==> src/rtl/home_scorer.sv <==
// home_scorer: home-row point detector for the Frogger datapath.
// On an up-move with the frog in the final row, the lowest occupied column
// is mapped to one of SLOTS home slots. A free slot gives a point pulse and
// bumps the (saturating) score. When the slot fill completes the row, a
// level_done pulse follows and the slots clear. A hit on an occupied slot
// pulses death only when HOME_DEATH_EN is defined; otherwise it is ignored.
//
// Build option: HOME_DEATH_EN (undefined by default) builds the DIED path.
//
// Ports:
//   clk          system clock, rising edge
//   reset        async active-low reset
//   U            up-move pulse
//   finalRow     frog bitmap of the row below home (bit i = column i)
//   new_game     synchronous clear of score and slots
//   point        one-cycle pulse, frog entered a free slot
//   level_done   one-cycle pulse, last free slot filled
//   death        one-cycle pulse, frog entered an occupied slot
//   slot_filled  per-slot occupancy
//   score        saturating point count
module home_scorer #(
  parameter int COLS    = 16,
  parameter int SLOTS   = 4,
  parameter int SCORE_W = 8
) (
  input  logic               clk,
  input  logic               reset,
  input  logic               U,
  input  logic [COLS-1:0]    finalRow,
  input  logic               new_game,
  output logic               point,
  output logic               level_done,
  output logic               death,
  output logic [SLOTS-1:0]   slot_filled,
  output logic [SCORE_W-1:0] score
);

  localparam int SPAN = COLS / SLOTS;

  typedef enum logic [1:0] {IDLE, SCORED, LEVEL, DIED} state_t;
  state_t state;

  logic [COLS-1:0]  lowest;
  logic [SLOTS-1:0] slot_sel;
  logic             hit;
  logic             slot_free;

  // x & -x isolates the lowest set bit, so a frog spanning columns
  // resolves to its leftmost (lowest-index) column.
  assign lowest = finalRow & (~finalRow + COLS'(1));

  for (genvar s = 0; s < SLOTS; s++) begin : g_slot
    assign slot_sel[s] = |lowest[s*SPAN +: SPAN];
  end

  assign hit       = U & (|finalRow);
  assign slot_free = ~|(slot_sel & slot_filled);

  // Pulses are registered together with the state they belong to, so each
  // output is high exactly while the FSM sits in the matching state.
  always_ff @(posedge clk or negedge reset) begin
    if (!reset) begin
      state       <= IDLE;
      point       <= 1'b0;
      level_done  <= 1'b0;
      death       <= 1'b0;
      slot_filled <= '0;
      score       <= '0;
    end else begin
      point      <= 1'b0;
      level_done <= 1'b0;
      death      <= 1'b0;
      if (new_game) begin
        state       <= IDLE;
        slot_filled <= '0;
        score       <= '0;
      end else begin
        case (state)
          IDLE: begin
            if (hit) begin
              if (slot_free) begin
                state       <= SCORED;
                point       <= 1'b1;
                slot_filled <= slot_filled | slot_sel;
                if (score != '1) score <= score + SCORE_W'(1);
              end
`ifdef HOME_DEATH_EN
              else begin
                state <= DIED;
                death <= 1'b1;
              end
`endif
            end
          end
          SCORED: begin
            // slot_filled already includes the slot taken on entry.
            if (&slot_filled) begin
              state      <= LEVEL;
              level_done <= 1'b1;
            end else begin
              state <= IDLE;
            end
          end
          LEVEL: begin
            state       <= IDLE;
            slot_filled <= '0;
          end
          default: state <= IDLE;
        endcase
      end
    end
  end

endmodule
==> config.mk <==
export PLATFORM = ihp-sg13g2
export DESIGN_NAME = home_scorer
export DESIGN_NICKNAME = d
export VERILOG_FILES = /design/src/rtl/home_scorer.sv
export SDC_FILE = /design/constraint.sdc
export NUM_CORES = 1
export LEC_CHECK = 0
export BUFFER_PORTS_ARGS = -buffer_cell sg13g2_buf_2
export CAP_MARGIN = 10
export CORE_MARGIN = 30
export CORE_UTILIZATION = 35
export CTS_CLUSTER_SIZE = 7
export DETAILED_ROUTE_END_ITERATION = 16
export PLACE_DENSITY = 0.71
export SYNTH_ARGS = -nofsm -noshare
export SYNTH_HDL_FRONTEND = slang
export SYNTH_SLANG_ARGS = --single-unit
==> constraint.sdc <==
create_clock -name clk -period 3.6 [get_ports clk]
set_clock_uncertainty 0.05 [all_clocks]
set_input_delay 0.54 -clock clk [delete_from_list [all_inputs] [get_ports clk]]
set_output_delay 0.54 -clock clk [all_outputs]
set_load 0.01 [all_outputs]
==> impl_table.tex, run 1 <==
\begin{tabular}{lr}
\hline
Metric & Value \\
\hline
\multicolumn{2}{l}{\textbf{Status}} \\
\quad Run status & finished, final reports clean \\
\multicolumn{2}{l}{\textbf{Critical path}} \\
\quad Crit. End Element & flip-flop \\
\quad Critical Path Start & finalRow[8] \\
\quad Internal reg-to-reg setup slack & 2.45 ns \\
\quad Critical path startpoint category & primary input \\
\quad R2r startpoint & score[1] \\
\quad Reg2reg path depth & 5 \\
\quad Slowest stage delay, CP & 0.26 ns \\
\quad Reg2Reg Capture Point & score[3] \\
\quad Cell seen most often among critical-path stages & sg13g2\_nor3\_2 \\
\quad Worst-path cell chain & buf\_2 > or4\_1 > nor3\_2 > nor3\_2 > buf\_1 > nor4\_2 > mux2\_1 \\
\quad Peak fanout along the critical path & 8 \\
\quad Library cell contributing the largest single delay on the critical path & sg13g2\_or4\_1 \\
\quad Arrival time at the worst endpoint & $\sim$1.6 ns \\
\quad Class of the most critical setup path & primary input to flip-flop \\
\quad Required time of the critical path & 3.62 ns \\
\quad End point of the critical path & score[6] \\
\multicolumn{2}{l}{\textbf{Synth}} \\
\quad Gate Count Post-Synth & 100 \\
\quad Total standard cell area after synthesis & roughly 0.0017 mm\^{}2 \\
\quad Seq/Total Area, Yosys & 0.469 \\
\quad Net count after synthesis & 120 \\
\quad Count of cell types in the netlist & 23 \\
\quad Mean cell area of the mapped netlist & approximately 17 um\^{}2 \\
\quad Number of storage elements in the synthesis netlist & 16 \\
\quad Number of warnings reported in the yosys synthesis log & 1 \\
\multicolumn{2}{l}{\textbf{Routing}} \\
\quad DRT Wirelength & between 3000 and 4000 um \\
\quad Detailed-route DRC error count & 0 \\
\quad Pre-antenna DRT Iters & 4 \\
\quad Post-route ant nets & 0 \\
\quad Via count & 791 \\
\quad Number of design-rule violations left by the first detailed-router iteration & 48 \\
\quad Drt wl/cell & 26.4 um \\
\quad Vias per Instance & between 5 and 6 \\
\multicolumn{2}{l}{\textbf{Timing}} \\
\quad Slew HR & 0.905 \\
\quad Top achievable clock speed & 0.637 GHz \\
\quad Total setup violations reported at the end of the flow & 0 \\
\quad Fin Setup TNS & 0 ns \\
\quad Slew at the pin with the worst max-slew slack & approximately 0.24 ns \\
\quad Min Clock Period, post-route & between 1.5 and 2 ns \\
\quad Final setup margin & 2.03 ns \\
\quad Pins over their fanout limit & 0 \\
\quad Final Hold Viols & 0 \\
\quad Final period util & 0.436 \\
\quad Unrepaired setup endpoints after global routing & no \\
\quad Final slew viol count & 0 \\
\multicolumn{2}{l}{\textbf{Final layout}} \\
\quad Area growth from synthesis to final layout & 20.1\% \\
\quad Share of final-layout standard cells stronger than drive strength 1 & 0.307 \\
\quad Post-route cell area & approximately 0.002 mm\^{}2 \\
\quad Number of filler cells placed in the layout & roughly 300 \\
\quad Number of nets at the end of the flow & approximately 160 \\
\quad Number of diodes added for antenna fixing & 0 \\
\multicolumn{2}{l}{\textbf{Clocking}} \\
\quad Total CTS buffers & 5 \\
\quad Clock edge transition at the registers on the reported setup and hold paths & 0.05 ns \\
\quad Number of H-tree levels & 2 \\
\quad Clock Tree Buf Depth & 2 \\
\quad Later-pin clock latency in the skew report & 0.18 ns \\
\quad Hold-fix buffer count after cts & 0 \\
\quad TritonCTS clock tree & built \\
\quad Root cell of the clock tree & sg13g2\_buf\_2 \\
\quad Cts repair resizes & 0 \\
\quad Number of clock sinks & 16 \\
\quad Postcts setup bufs & 0 \\
\multicolumn{2}{l}{\textbf{Placed design}} \\
\quad Port Buf Inserts & 33 \\
\quad Estimated wirelength of the detail-placed design & roughly 3200 um \\
\quad Placement Setup Slack & roughly 1.8 ns \\
\quad Routability congestion estimate & 0.473 \\
\quad Placed cell areas & slightly below 0.002 mm\^{}2 \\
\multicolumn{2}{l}{\textbf{Floorplanning}} \\
\quad Horizontal die dimension & 129 um \\
\quad Well Taps & 0 \\
\quad Die area & 0.0167 mm\^{}2 \\
\quad Top-level port count & 35 \\
\quad Die Y & $\sim$130 um \\
\quad Initial cell density of the core & 0.358 \\
\quad Number of rows created at floorplan & 18 \\
\quad Core outline area & 0.00467 mm\^{}2 \\
\multicolumn{2}{l}{\textbf{GRT}} \\
\quad Global-route wire length before repair & roughly 5500 um \\
\quad Maximum number of pins on one net before global-route repair & 9 \\
\quad Number of global-route vias before repair & about 800 \\
\quad Congestion Overflow GR & 0 \\
\quad Gr usage total & 0.0317 \\
\quad Initial antenna violation count & 0 \\
\multicolumn{2}{l}{\textbf{Pwr}} \\
\quad Worst voltage drop across the vdd grid & roughly 0.46 mV \\
\quad Leakage & $\sim$0.17 uW \\
\quad Total power & between 300 and 400 uW \\
\quad Total power density per cell area & approximately 170 mW/mm\^{}2 \\
\multicolumn{2}{l}{\textbf{Job}} \\
\quad Max-cap violation count & 0 \\
\multicolumn{2}{l}{\textbf{Min path}} \\
\quad Hold Path Class & flip-flop to flip-flop \\
\hline
\end{tabular}
[synthesized netlist by cell type (all sizes together)]
cell | number | share of area
dfrbpq | 16 | 0.47
nor2 | 10 | 0.043
nor3 | 10 | 0.063
inv | 8 | 0.026
mux2 | 7 | 0.076
a21oi | 6 | 0.033
nand2 | 6 | 0.026
nand4 | 6 | 0.039
nor2b | 6 | 0.033
nor4 | 6 | 0.059
buf | 4 | 0.031
and2 | 3 | 0.016
nand3 | 3 | 0.016
a21o | 2 | 0.015
and4 | 2 | 0.017
or4 | 2 | 0.017
nand3b | 1 | 0.0076
or3 | 1 | 0.0076
tielo | 1 | 0.0043
[critical path: cells and delay by family]
kind / cells / cell delay (ns)
buffers and inverters: 2 / 0.21
and+or+nand+nor: 4 / 0.66
muxes: 1 / 0.19
[routing by layer]
metal | up-vias | global-route usage | share of wire | routed length, um
Metal1 | 447 | - | - | -
Metal2 | 338 | 0.0995 | 0.69 | 2550
Metal3 | 6 | 0.0353 | 0.31 | 1140
Metal4 | 0 | 0 | 0.0049 | 18
Metal5 | - | 0 | 0 | 0
[flip-flops by register name, indices dropped and copies added (netlist names)]
| register | count |
|---|---|
| state | 2 |
| point | 1 |
| level_done | 1 |
| score | 8 |
| slot_filled | 4 |
[layout make-up]
| type | instances | area [um^2] | share of cell area |
|---|---|---|---|
| Multi-Input combinational cell | 71 | 784 | 0.391 |
| Sequential cell | 16 | 784 | 0.391 |
| Inverter | 8 | 43.5 | 0.0217 |
| Tie cell | 1 | 7.26 | 0.00362 |
| Timing Repair Buffer | 39 | 343 | 0.171 |
| Clock buffer | 5 | 45.4 | 0.0226 |
[worst min path at each step]
stage	cells after the start	slack [ns]	endpoint	from
after floorplan	1	0.21	level_done	state[1]
after global placement	1	0.23	state[1]	state[1]
after detailed placement	1	0.24	level_done	state[1]
after CTS	1	0.25	level_done	state[1]
after global routing	1	0.28	level_done	state[1]
final	1	0.25	level_done	state[1]
[stage by stage]
stage | hold WS, ns | std cells | util
after floorplan | 0.214 | 100 | -
after global placement | 0.233 | 135 | 0.420
after detailed placement | 0.240 | 135 | 0.420
after CTS | 0.251 | 140 | 0.430
after global routing | 0.278 | 140 | 0.430
final | 0.247 | 140 | 0.430
[cell usage in the layout, fill, tap and decap left out, drive strengths merged, types with 6 or more instances in the layout]
| master | n |
|---|---|
| buf | 44 |
| dfrbpq | 16 |
| nor2 | 10 |
| nor3 | 10 |
| inv | 8 |
| mux2 | 7 |
| nand4 | 6 |
| nand2 | 6 |
| a21oi | 6 |
| nor2b | 6 |
| nor4 | 6 |
[power breakdown]
| group | switching (uW) | total [uW] | internal [uW] |
|---|---|---|---|
| registers | 2.94 | 248 | 245 |
| logic | 15.7 | 30.1 | 14.4 |
| clock network | 36.9 | 64.5 | 27.4 |
| total | 55.6 | 343 | 287 |
[logic make-up after synthesis]
logic type             after synthesis  synth area share
other                                1           0.00434
DFF                                 16             0.469
and+or+nand+nor                     56             0.345
buffers and inverters               12            0.0575
AOI/OAI and AO/OA                    8            0.0478
muxes                                7            0.0760
(Power assumes the default switching activity.)
==> inputs of run 2 (changes only) <==
--- a/config.mk
+++ b/config.mk
@@ -11,7 +11,7 @@
 export CORE_UTILIZATION = 35
 export CTS_CLUSTER_SIZE = 7
 export DETAILED_ROUTE_END_ITERATION = 16
-export PLACE_DENSITY = 0.71
+export PLACE_DENSITY = 0.73
 export SYNTH_ARGS = -nofsm -noshare
 export SYNTH_HDL_FRONTEND = slang
 export SYNTH_SLANG_ARGS = --single-unit
==> constraint.sdc (replaced) <==
create_clock -name clk -period 1.3 [get_ports clk]
set_clock_uncertainty 0.05 [all_clocks]
set_input_delay 0.195 -clock clk [delete_from_list [all_inputs] [get_ports clk]]
set_output_delay 0.195 -clock clk [all_outputs]
set_load 0.01 [all_outputs]
==> impl_table.tex, run 2 (synthesis results as in run 1) <==
\begin{tabular}{lr}
\hline
Metric & Value \\
\hline
\multicolumn{2}{l}{\textbf{Timing}} \\
\quad Final slew viol count & 0 (unchanged) \\
\quad Final setup margin & 0.138 ns (-1.89 ns) \\
\quad Min Clock Period, post-route & 1.16 ns \\
\quad Slew at the pin with the worst max-slew slack & 0.249 ns (+0.0112 ns) \\
\quad Pins over their fanout limit & 0 (unchanged) \\
\quad Fin Setup TNS & 0 ns (unchanged) \\
\quad Final period util & 0.894 \\
\quad Unrepaired setup endpoints after global routing & no \\
\quad Final Hold Viols & 0 (unchanged) \\
\quad Top achievable clock speed & 0.861 GHz \\
\quad Slew HR & 0.901 (-0.00446) \\
\quad Total setup violations reported at the end of the flow & 0 (unchanged) \\
\multicolumn{2}{l}{\textbf{Final layout}} \\
\quad Largest Register & score \\
\quad Largest registers ranked by flip-flop count & score: 8 flops, slot\_filled: 4 flops, state: 2 flops \\
\quad Number of nets at the end of the flow & 168 (+3.7\%) \\
\quad Area growth from synthesis to final layout & 24.1\% \\
\quad Share of final-layout standard cells stronger than drive strength 1 & 0.308 (+0.00108) \\
\quad Most common cell after layout, fill and taps aside & sg13g2\_buf\_2 \\
\quad Most used cells in the layout excluding fill and tap cells & sg13g2\_buf\_2 (38), sg13g2\_dfrbpq\_1 (16), sg13g2\_nor2\_1 (10), sg13g2\_buf\_1 (10) \\
\quad Number of filler cells placed in the layout & 301 (-0.99\%) \\
\quad Number of diodes added for antenna fixing & 0 (unchanged) \\
\quad Post-route cell area & 0.00207 mm\^{}2 (+3.3\%) \\
\quad Number of flip-flops under the largest register name & 8 (unchanged) \\
\quad Final Instance Count excl. Fillers & 146 (+4.3\%) \\
\multicolumn{2}{l}{\textbf{GRT}} \\
\quad Global-route wire length before repair & 5380 um (-2.4\%) \\
\quad Number of global-route vias before repair & 819 (+3.1\%) \\
\quad Maximum number of pins on one net before global-route repair & 9 (unchanged) \\
\quad Congestion Overflow GR & 0 (unchanged) \\
\quad Gr usage total & 0.0311 (-0.000560) \\
\quad Initial antenna violation count & 0 (unchanged) \\
\multicolumn{2}{l}{\textbf{Pwr}} \\
\quad Combinational fraction of design power & 0.091 (+0.003) \\
\quad Switching Fraction & 0.166 (+0.00445) \\
\quad Portion of total power attributed to sequential cells & 0.717 (-0.007) \\
\quad Worst voltage drop across the vdd grid & 1.25 mV (+170\%) \\
\quad Total power density per cell area & 462 mW/mm\^{}2 (+170\%) \\
\quad Sw Pwr & 160 uW (+190\%) \\
\quad Leakage & 0.169 uW (-1.4\%) \\
\quad Power Internal & 799 uW (+180\%) \\
\quad Clock power frac & 0.192 (+0.004) \\
\multicolumn{2}{l}{\textbf{Job}} \\
\quad Max-cap violation count & 0 (unchanged) \\
\multicolumn{2}{l}{\textbf{Clocking}} \\
\quad Hold-fix buffer count after cts & 0 (unchanged) \\
\quad Root cell of the clock tree & sg13g2\_buf\_2 \\
\quad Clock edge transition at the registers on the reported setup and hold paths & 0.05 ns (about the same) \\
\quad Clock Tree Buf Depth & 2 (unchanged) \\
\quad Postcts setup bufs & 0 (unchanged) \\
\quad Cts repair resizes & 0 (unchanged) \\
\quad Total CTS buffers & 5 (unchanged) \\
\quad TritonCTS clock tree & built \\
\quad Number of H-tree levels & 2 (unchanged) \\
\quad Later-pin clock latency in the skew report & 0.18 ns (about the same) \\
\quad Number of clock sinks & 16 (unchanged) \\
\multicolumn{2}{l}{\textbf{Critical path}} \\
\quad Peak fanout along the critical path & 6 (-2) \\
\quad Arrival time at the worst endpoint & 1.18 ns (-0.41 ns) \\
\quad Reg2Reg Capture Point & score[3] \\
\quad Required time of the critical path & 1.32 ns (-2.30 ns) \\
\quad Critical Path Start & score[1] \\
\quad Critical path startpoint category & flip-flop \\
\quad Reg2reg path depth & 5 (unchanged) \\
\quad Crit. End Element & flip-flop \\
\quad R2r startpoint & score[1] \\
\quad Class of the most critical setup path & flip-flop to flip-flop \\
\quad Internal reg-to-reg setup slack & 0.14 ns (-2.31 ns) \\
\multicolumn{2}{l}{\textbf{Routing}} \\
\quad Number of design-rule violations left by the first detailed-router iteration & 17 (-65\%) \\
\quad Via count & 781 (-1.3\%) \\
\quad DRT Wirelength & 3600 um (-2.8\%) \\
\quad Vias per Instance & 5.35 (-5.3\%) \\
\quad Detailed-route DRC error count & 0 (unchanged) \\
\quad Drt wl/cell & 24.7 um (-6.8\%) \\
\quad Pre-antenna DRT Iters & 4 (unchanged) \\
\quad Post-route ant nets & 0 (unchanged) \\
\multicolumn{2}{l}{\textbf{Floorplanning}} \\
\quad Number of rows created at floorplan & 18 (unchanged) \\
\quad Die area & 0.0167 mm\^{}2 (unchanged) \\
\quad Core outline area & 0.00467 mm\^{}2 (unchanged) \\
\quad Die Y & 129 um (unchanged) \\
\quad Horizontal die dimension & 129 um (unchanged) \\
\quad Top-level port count & 35 (unchanged) \\
\quad Well Taps & 0 (unchanged) \\
\quad Initial cell density of the core & 0.358 (unchanged) \\
\multicolumn{2}{l}{\textbf{Status}} \\
\quad Run status & finished, final reports clean \\
\multicolumn{2}{l}{\textbf{Placed design}} \\
\quad Estimated wirelength of the detail-placed design & 3060 um (-2.9\%) \\
\quad Placement Setup Slack & -0.00127 ns (-1.84 ns) \\
\quad Placed cell areas & 0.00203 mm\^{}2 (+3.4\%) \\
\quad Routability congestion estimate & 0.531 (+12\%) \\
\quad Port Buf Inserts & 33 (unchanged) \\
\quad Cell total after placement & 141 (+4.4\%) \\
\multicolumn{2}{l}{\textbf{Min path}} \\
\quad Hold Path Class & primary input to flip-flop \\
\quad Critical hold path startpoint & new\_game \\
\quad Cell depth of the worst hold path & 3 (+2) \\
\quad Min-Delay Endpoint & score[1] \\
\hline
\end{tabular}
[run 2: cell types whose count changed in the layout (fill, tap and decap cells not counted), sizes merged]
cell / change
buf: +6
[run 2: power groups by stage]
stage	combinational, uW	sequential [uW]	clock [uW]
CTS	88.7	686	190
finish	87.3	687	184
global route	96.5	686	207
floorplan	41.8	698	0
detailed placement	88.3	696	0
global placement	85.8	697	0
[run 2: metal layers]
layer	global-route usage	wire (um)	up-vias
Metal2	0.0784	2080	320
Metal5	0	0	-
Metal4	0	10	0
Metal3	0.0495	1510	4
Metal1	-	-	457
[run 2: metrics by stage]
step                      total power, uW  hold slack (ns)   util
final                                 958            0.224  0.444
after global routing                  990            0.224  0.444
after CTS                             965            0.218  0.444
after detailed placement              785            0.234  0.434
after global placement                782            0.235  0.434
after floorplan                       740            0.214      -
[run 2: layout make-up]
| type | count | area [um^2] | share of cell area |
|---|---|---|---|
| clock buffers | 5 | 45.4 | 0.0219 |
| inverters | 8 | 43.5 | 0.0210 |
| multi-input cells | 71 | 784 | 0.378 |
| flip-flops and latches | 16 | 784 | 0.378 |
| tie cells | 1 | 7.26 | 0.00350 |
| repair buffers | 45 | 410 | 0.198 |
[run 2: worst max-delay path: stages, from the launching register on]
cell and delay, ns:
sg13g2_dfrbpq_1 0.24, sg13g2_and4_1 0.21, sg13g2_nand4_1 0.24, sg13g2_nand4_1 0.11, sg13g2_nor3_1 0.06, sg13g2_mux2_1 0.13
[run 2: worst max path at each step]
stage                     endpoint  cells after the start
after CTS                 score[3]                      5
after detailed placement  score[6]                      7
after floorplan           score[6]                      6
final                     score[3]                      5
after global routing      score[3]                      5
after global placement    score[6]                      7
==> inputs of run 3 (changes only) <==
--- a/config.mk
+++ b/config.mk
@@ -5,13 +5,14 @@
 export SDC_FILE = /design/constraint.sdc
 export NUM_CORES = 1
 export LEC_CHECK = 0
+export ABC_AREA = 1
 export BUFFER_PORTS_ARGS = -buffer_cell sg13g2_buf_2
 export CAP_MARGIN = 10
 export CORE_MARGIN = 30
 export CORE_UTILIZATION = 35
 export CTS_CLUSTER_SIZE = 7
 export DETAILED_ROUTE_END_ITERATION = 16
-export PLACE_DENSITY = 0.73
+export PLACE_DENSITY = 0.72
 export SYNTH_ARGS = -nofsm -noshare
 export SYNTH_HDL_FRONTEND = slang
 export SYNTH_SLANG_ARGS = --single-unit
==> impl_table.tex, run 3 <==
\begin{tabular}{lr}
\hline
Metric & Value \\
\hline
\multicolumn{2}{l}{\textbf{Status}} \\
\quad Run status & finished, final reports clean \\
\multicolumn{2}{l}{\textbf{Clocking}} \\
\quad Later-pin clock latency in the skew report & 0.18 ns (about the same) \\
\quad Root cell of the clock tree & sg13g2\_buf\_4 \\
\quad TritonCTS clock tree & built \\
\quad Hold-fix buffer count after cts & 0 (unchanged) \\
\quad Clock Tree Buf Depth & 2 (unchanged) \\
\quad Total CTS buffers & 5 (unchanged) \\
\quad Clock edge transition at the registers on the reported setup and hold paths & 0.04 ns (about the same) \\
\quad Number of clock sinks & 16 (unchanged) \\
\quad Number of H-tree levels & 2 (unchanged) \\
\multicolumn{2}{l}{\textbf{Placed design}} \\
\quad Port Buf Inserts & 33 (unchanged) \\
\quad Routability congestion estimate & 0.472 (-11\%) \\
\quad Placed cell areas & 0.00215 mm\^{}2 (+5.8\%) \\
\quad Estimated wirelength of the detail-placed design & 3150 um (+3.0\%) \\
\multicolumn{2}{l}{\textbf{GRT}} \\
\quad Maximum number of pins on one net before global-route repair & 9 (unchanged) \\
\quad Number of global-route vias before repair & 999 (+22\%) \\
\quad Gr usage total & 0.0318 (+0.000674) \\
\quad Congestion Overflow GR & 0 (unchanged) \\
\quad Global-route wire length before repair & 6030 um (+12\%) \\
\quad Initial antenna violation count & 0 (unchanged) \\
\multicolumn{2}{l}{\textbf{Synth}} \\
\quad Mean cell area of the mapped netlist & 12.8 um\^{}2 (-24\%) \\
\quad Net count after synthesis & 161 (+34\%) \\
\quad Post-synthesis cell type with the largest combined area & sg13g2\_dfrbpq\_1 \\
\quad Total standard cell area after synthesis & 0.00180 mm\^{}2 (+7.8\%) \\
\quad Count of cell types in the netlist & 18 (-22\%) \\
\quad Most numerous cell types in the synthesized netlist & sg13g2\_nand2\_1 (33), sg13g2\_inv\_1 (20), sg13g2\_dfrbpq\_1 (16), sg13g2\_nand3\_1 (16), sg13g2\_nor2\_1 (16) \\
\quad Gate Count Post-Synth & 141 (+41\%) \\
\quad Seq/Total Area, Yosys & 0.435 (-0.0340) \\
\quad Most common cell in the netlist & sg13g2\_nand2\_1 \\
\quad Yosys top cell area share & 0.435 (-0.0340) \\
\quad Dominant cells by area after synthesis & sg13g2\_dfrbpq\_1 (44\%), sg13g2\_nand2\_1 (13\%), sg13g2\_nand3\_1 (8.1\%), sg13g2\_nor2\_1 (6.4\%), sg13g2\_inv\_1 (6.0\%) \\
\quad Number of warnings reported in the yosys synthesis log & 1 (unchanged) \\
\quad Number of storage elements in the synthesis netlist & 16 (unchanged) \\
\quad Most instantiated flip-flop cell in the synthesis netlist & sg13g2\_dfrbpq\_1 \\
\multicolumn{2}{l}{\textbf{Routing}} \\
\quad DRT Wirelength & 3850 um (+6.8\%) \\
\quad Vias per Instance & 4.92 (-8.0\%) \\
\quad Drt wl/cell & 19.5 um (-21\%) \\
\quad Pre-antenna DRT Iters & 4 (unchanged) \\
\quad Detailed-route DRC error count & 0 (unchanged) \\
\quad Post-route ant nets & 0 (unchanged) \\
\quad Via count & 969 (+24\%) \\
\quad Number of design-rule violations left by the first detailed-router iteration & 45 (+28) \\
\multicolumn{2}{l}{\textbf{Critical path}} \\
\quad Peak fanout along the critical path & 6 (unchanged) \\
\quad Combined buffer and inverter count along the critical path & 2 (+2) \\
\quad Class of the most critical setup path & flip-flop to flip-flop \\
\quad Worst-path cell chain & nand2\_2 > inv\_4 > nand2\_2 > nor2b\_2 > nand2\_2 > nor2b\_2 > nand3\_1 > nand3\_1 > buf\_1 > nand3\_1 > nand2\_2 \\
\quad Cell seen most often among critical-path stages & sg13g2\_nand2\_2 \\
\quad Crit. End Element & flip-flop \\
\quad CP delay by family, top & simple AND/OR/NAND/NOR gates \\
\quad Slowest stage delay, CP & 0.19 ns (-0.05 ns) \\
\quad Required time of the critical path & 1.31 ns (about the same) \\
\quad Internal reg-to-reg setup slack & 0.11 ns (-0.03 ns) \\
\quad Library cell contributing the largest single delay on the critical path & sg13g2\_dfrbpq\_2 \\
\quad Critical path startpoint category & flip-flop \\
\quad Arrival time at the worst endpoint & 1.21 ns (+0.03 ns) \\
\multicolumn{2}{l}{\textbf{Pwr}} \\
\quad Total power density per cell area & 473 mW/mm\^{}2 (+2.4\%) \\
\quad Worst voltage drop across the vdd grid & 3.26 mV (+160\%) \\
\quad Portion of total power attributed to sequential cells & 0.645 (-0.072) \\
\quad Switching Fraction & 0.178 (+0.0110) \\
\quad Clock power frac & 0.228 (+0.036) \\
\quad Sw Pwr & 194 uW (+21\%) \\
\quad Leakage & 0.166 uW (-2.2\%) \\
\quad Combinational fraction of design power & 0.126 (+0.035) \\
\quad Power Internal & 896 uW (+12\%) \\
\multicolumn{2}{l}{\textbf{Floorplanning}} \\
\quad Initial cell density of the core & 0.373 (+0.0149) \\
\quad Die Y & 132 um (+2.1\%) \\
\quad Well Taps & 0 (unchanged) \\
\quad Die area & 0.0174 mm\^{}2 (+4.1\%) \\
\quad Horizontal die dimension & 132 um (+2.1\%) \\
\quad Top-level port count & 35 (unchanged) \\
\quad Number of rows created at floorplan & 18 (unchanged) \\
\quad Core outline area & 0.00483 mm\^{}2 (+3.5\%) \\
\multicolumn{2}{l}{\textbf{Timing}} \\
\quad Unrepaired setup endpoints after global routing & yes \\
\quad Final Hold Viols & 0 (unchanged) \\
\quad Slew at the pin with the worst max-slew slack & 0.211 ns (-0.0381 ns) \\
\quad Top achievable clock speed & 0.839 GHz (-2.5\%) \\
\quad Worst hold slack & 0.190 ns (-0.0340 ns) \\
\quad Slew HR & 0.916 (+0.0152) \\
\quad Final slew viol count & 0 (unchanged) \\
\quad Total setup violations reported at the end of the flow & 0 (unchanged) \\
\quad Min Clock Period, post-route & 1.19 ns (+0.0296 ns) \\
\quad Pins over their fanout limit & 0 (unchanged) \\
\quad Final period util & 0.916 (+0.0228) \\
\quad Fin Setup TNS & 0 ns (unchanged) \\
\multicolumn{2}{l}{\textbf{Final layout}} \\
\quad Number of diodes added for antenna fixing & 0 (unchanged) \\
\quad Number of flip-flops under the largest register name & 8 (unchanged) \\
\quad Core utilization of the finished layout & 0.476 (+0.0323) \\
\quad Most common cell after layout, fill and taps aside & sg13g2\_buf\_2 \\
\quad Largest registers ranked by flip-flop count & score: 8 flops, slot\_filled: 4 flops, state: 2 flops \\
\quad Most used cells in the layout excluding fill and tap cells & sg13g2\_buf\_2 (35), sg13g2\_nand2\_1 (31), sg13g2\_inv\_1 (20) \\
\quad Share of final-layout standard cells stronger than drive strength 1 & 0.294 (-0.0138) \\
\quad Largest Register & score \\
\quad Area growth from synthesis to final layout & 27.8\% \\
\quad Post-route cell area & 0.00230 mm\^{}2 (+11\%) \\
\quad Number of nets at the end of the flow & 219 (+30\%) \\
\multicolumn{2}{l}{\textbf{Min path}} \\
\quad Hold Path Class & primary input to flip-flop \\
\multicolumn{2}{l}{\textbf{Job}} \\
\quad Max-cap violation count & 0 (unchanged) \\
\hline
\end{tabular}
==> run 3: metal layers <==
metal   wire [um]  vias up  GRT usage  share of wire
Metal5          0        -          0              0
Metal3       1400       11     0.0455           0.36
Metal4         58        0          0          0.015
Metal1          -      566          -              -
Metal2       2390      392     0.0863           0.62
==> run 3: final cells by class <==
type                       count  area [um^2]
multi-input combinational    100          862
timing repair buffer          54          455
fill                         309         2530
sequential                    16          786
inverter                      21          120
tie                            1         7.26
clock buffer                   5         72.6
==> run 3: worst paths after layout <==
check,start,to,cells past startpoint
max,score[1],score[6],11
min,new_game,score[7],2
max reg2reg,score[1],score[6],11
min reg2reg,state[1],state[1],1
max in group asynchronous,reset,score[6],2
min in group asynchronous,reset,state[0],2
==> run 3: metrics by stage <==
step / power (uW) / setup slack [ns] / instances
2_1_floorplan: 779 / 0.141 / 141
5_1_grt: 1130 / -0.0255 / 197
4_1_cts: 1090 / 0.0418 / 191
3_5_place_dp: 840 / -0.0572 / 182
6_report: 1090 / 0.109 / 197
3_3_place_gp: 839 / -0.0547 / 182
==> run 3: cell families (layout without fill, tap and decap cells) <==
logic type             Yosys count  after routing  synth area share
and+or+nand+nor                 92             92             0.434
buffers and inverters           24             80            0.0866
DFF                             16             16             0.435
AOI/OAI and AO/OA                8              8            0.0403
other                            1              1           0.00403
==> run 3: repair_timing <==
| action | in CTS | in global routing |
|---|---|---|
| setup buffers | 4 | 6 |
| endpoints found under the setup margin | 5 | 7 |
| gates resized for setup | 0 | 4 |
| pin swaps | 1 | 2 |
==> run 3: power groups by stage <==
| stage | clock network [uW] | registers (uW) | logic [uW] |
|---|---|---|---|
| finish | 249 | 703 | 138 |
| CTS | 255 | 705 | 135 |
| floorplan | 0 | 717 | 62.1 |
| global route | 271 | 704 | 157 |
| global placement | 0 | 711 | 128 |
| detailed placement | 0 | 711 | 129 |
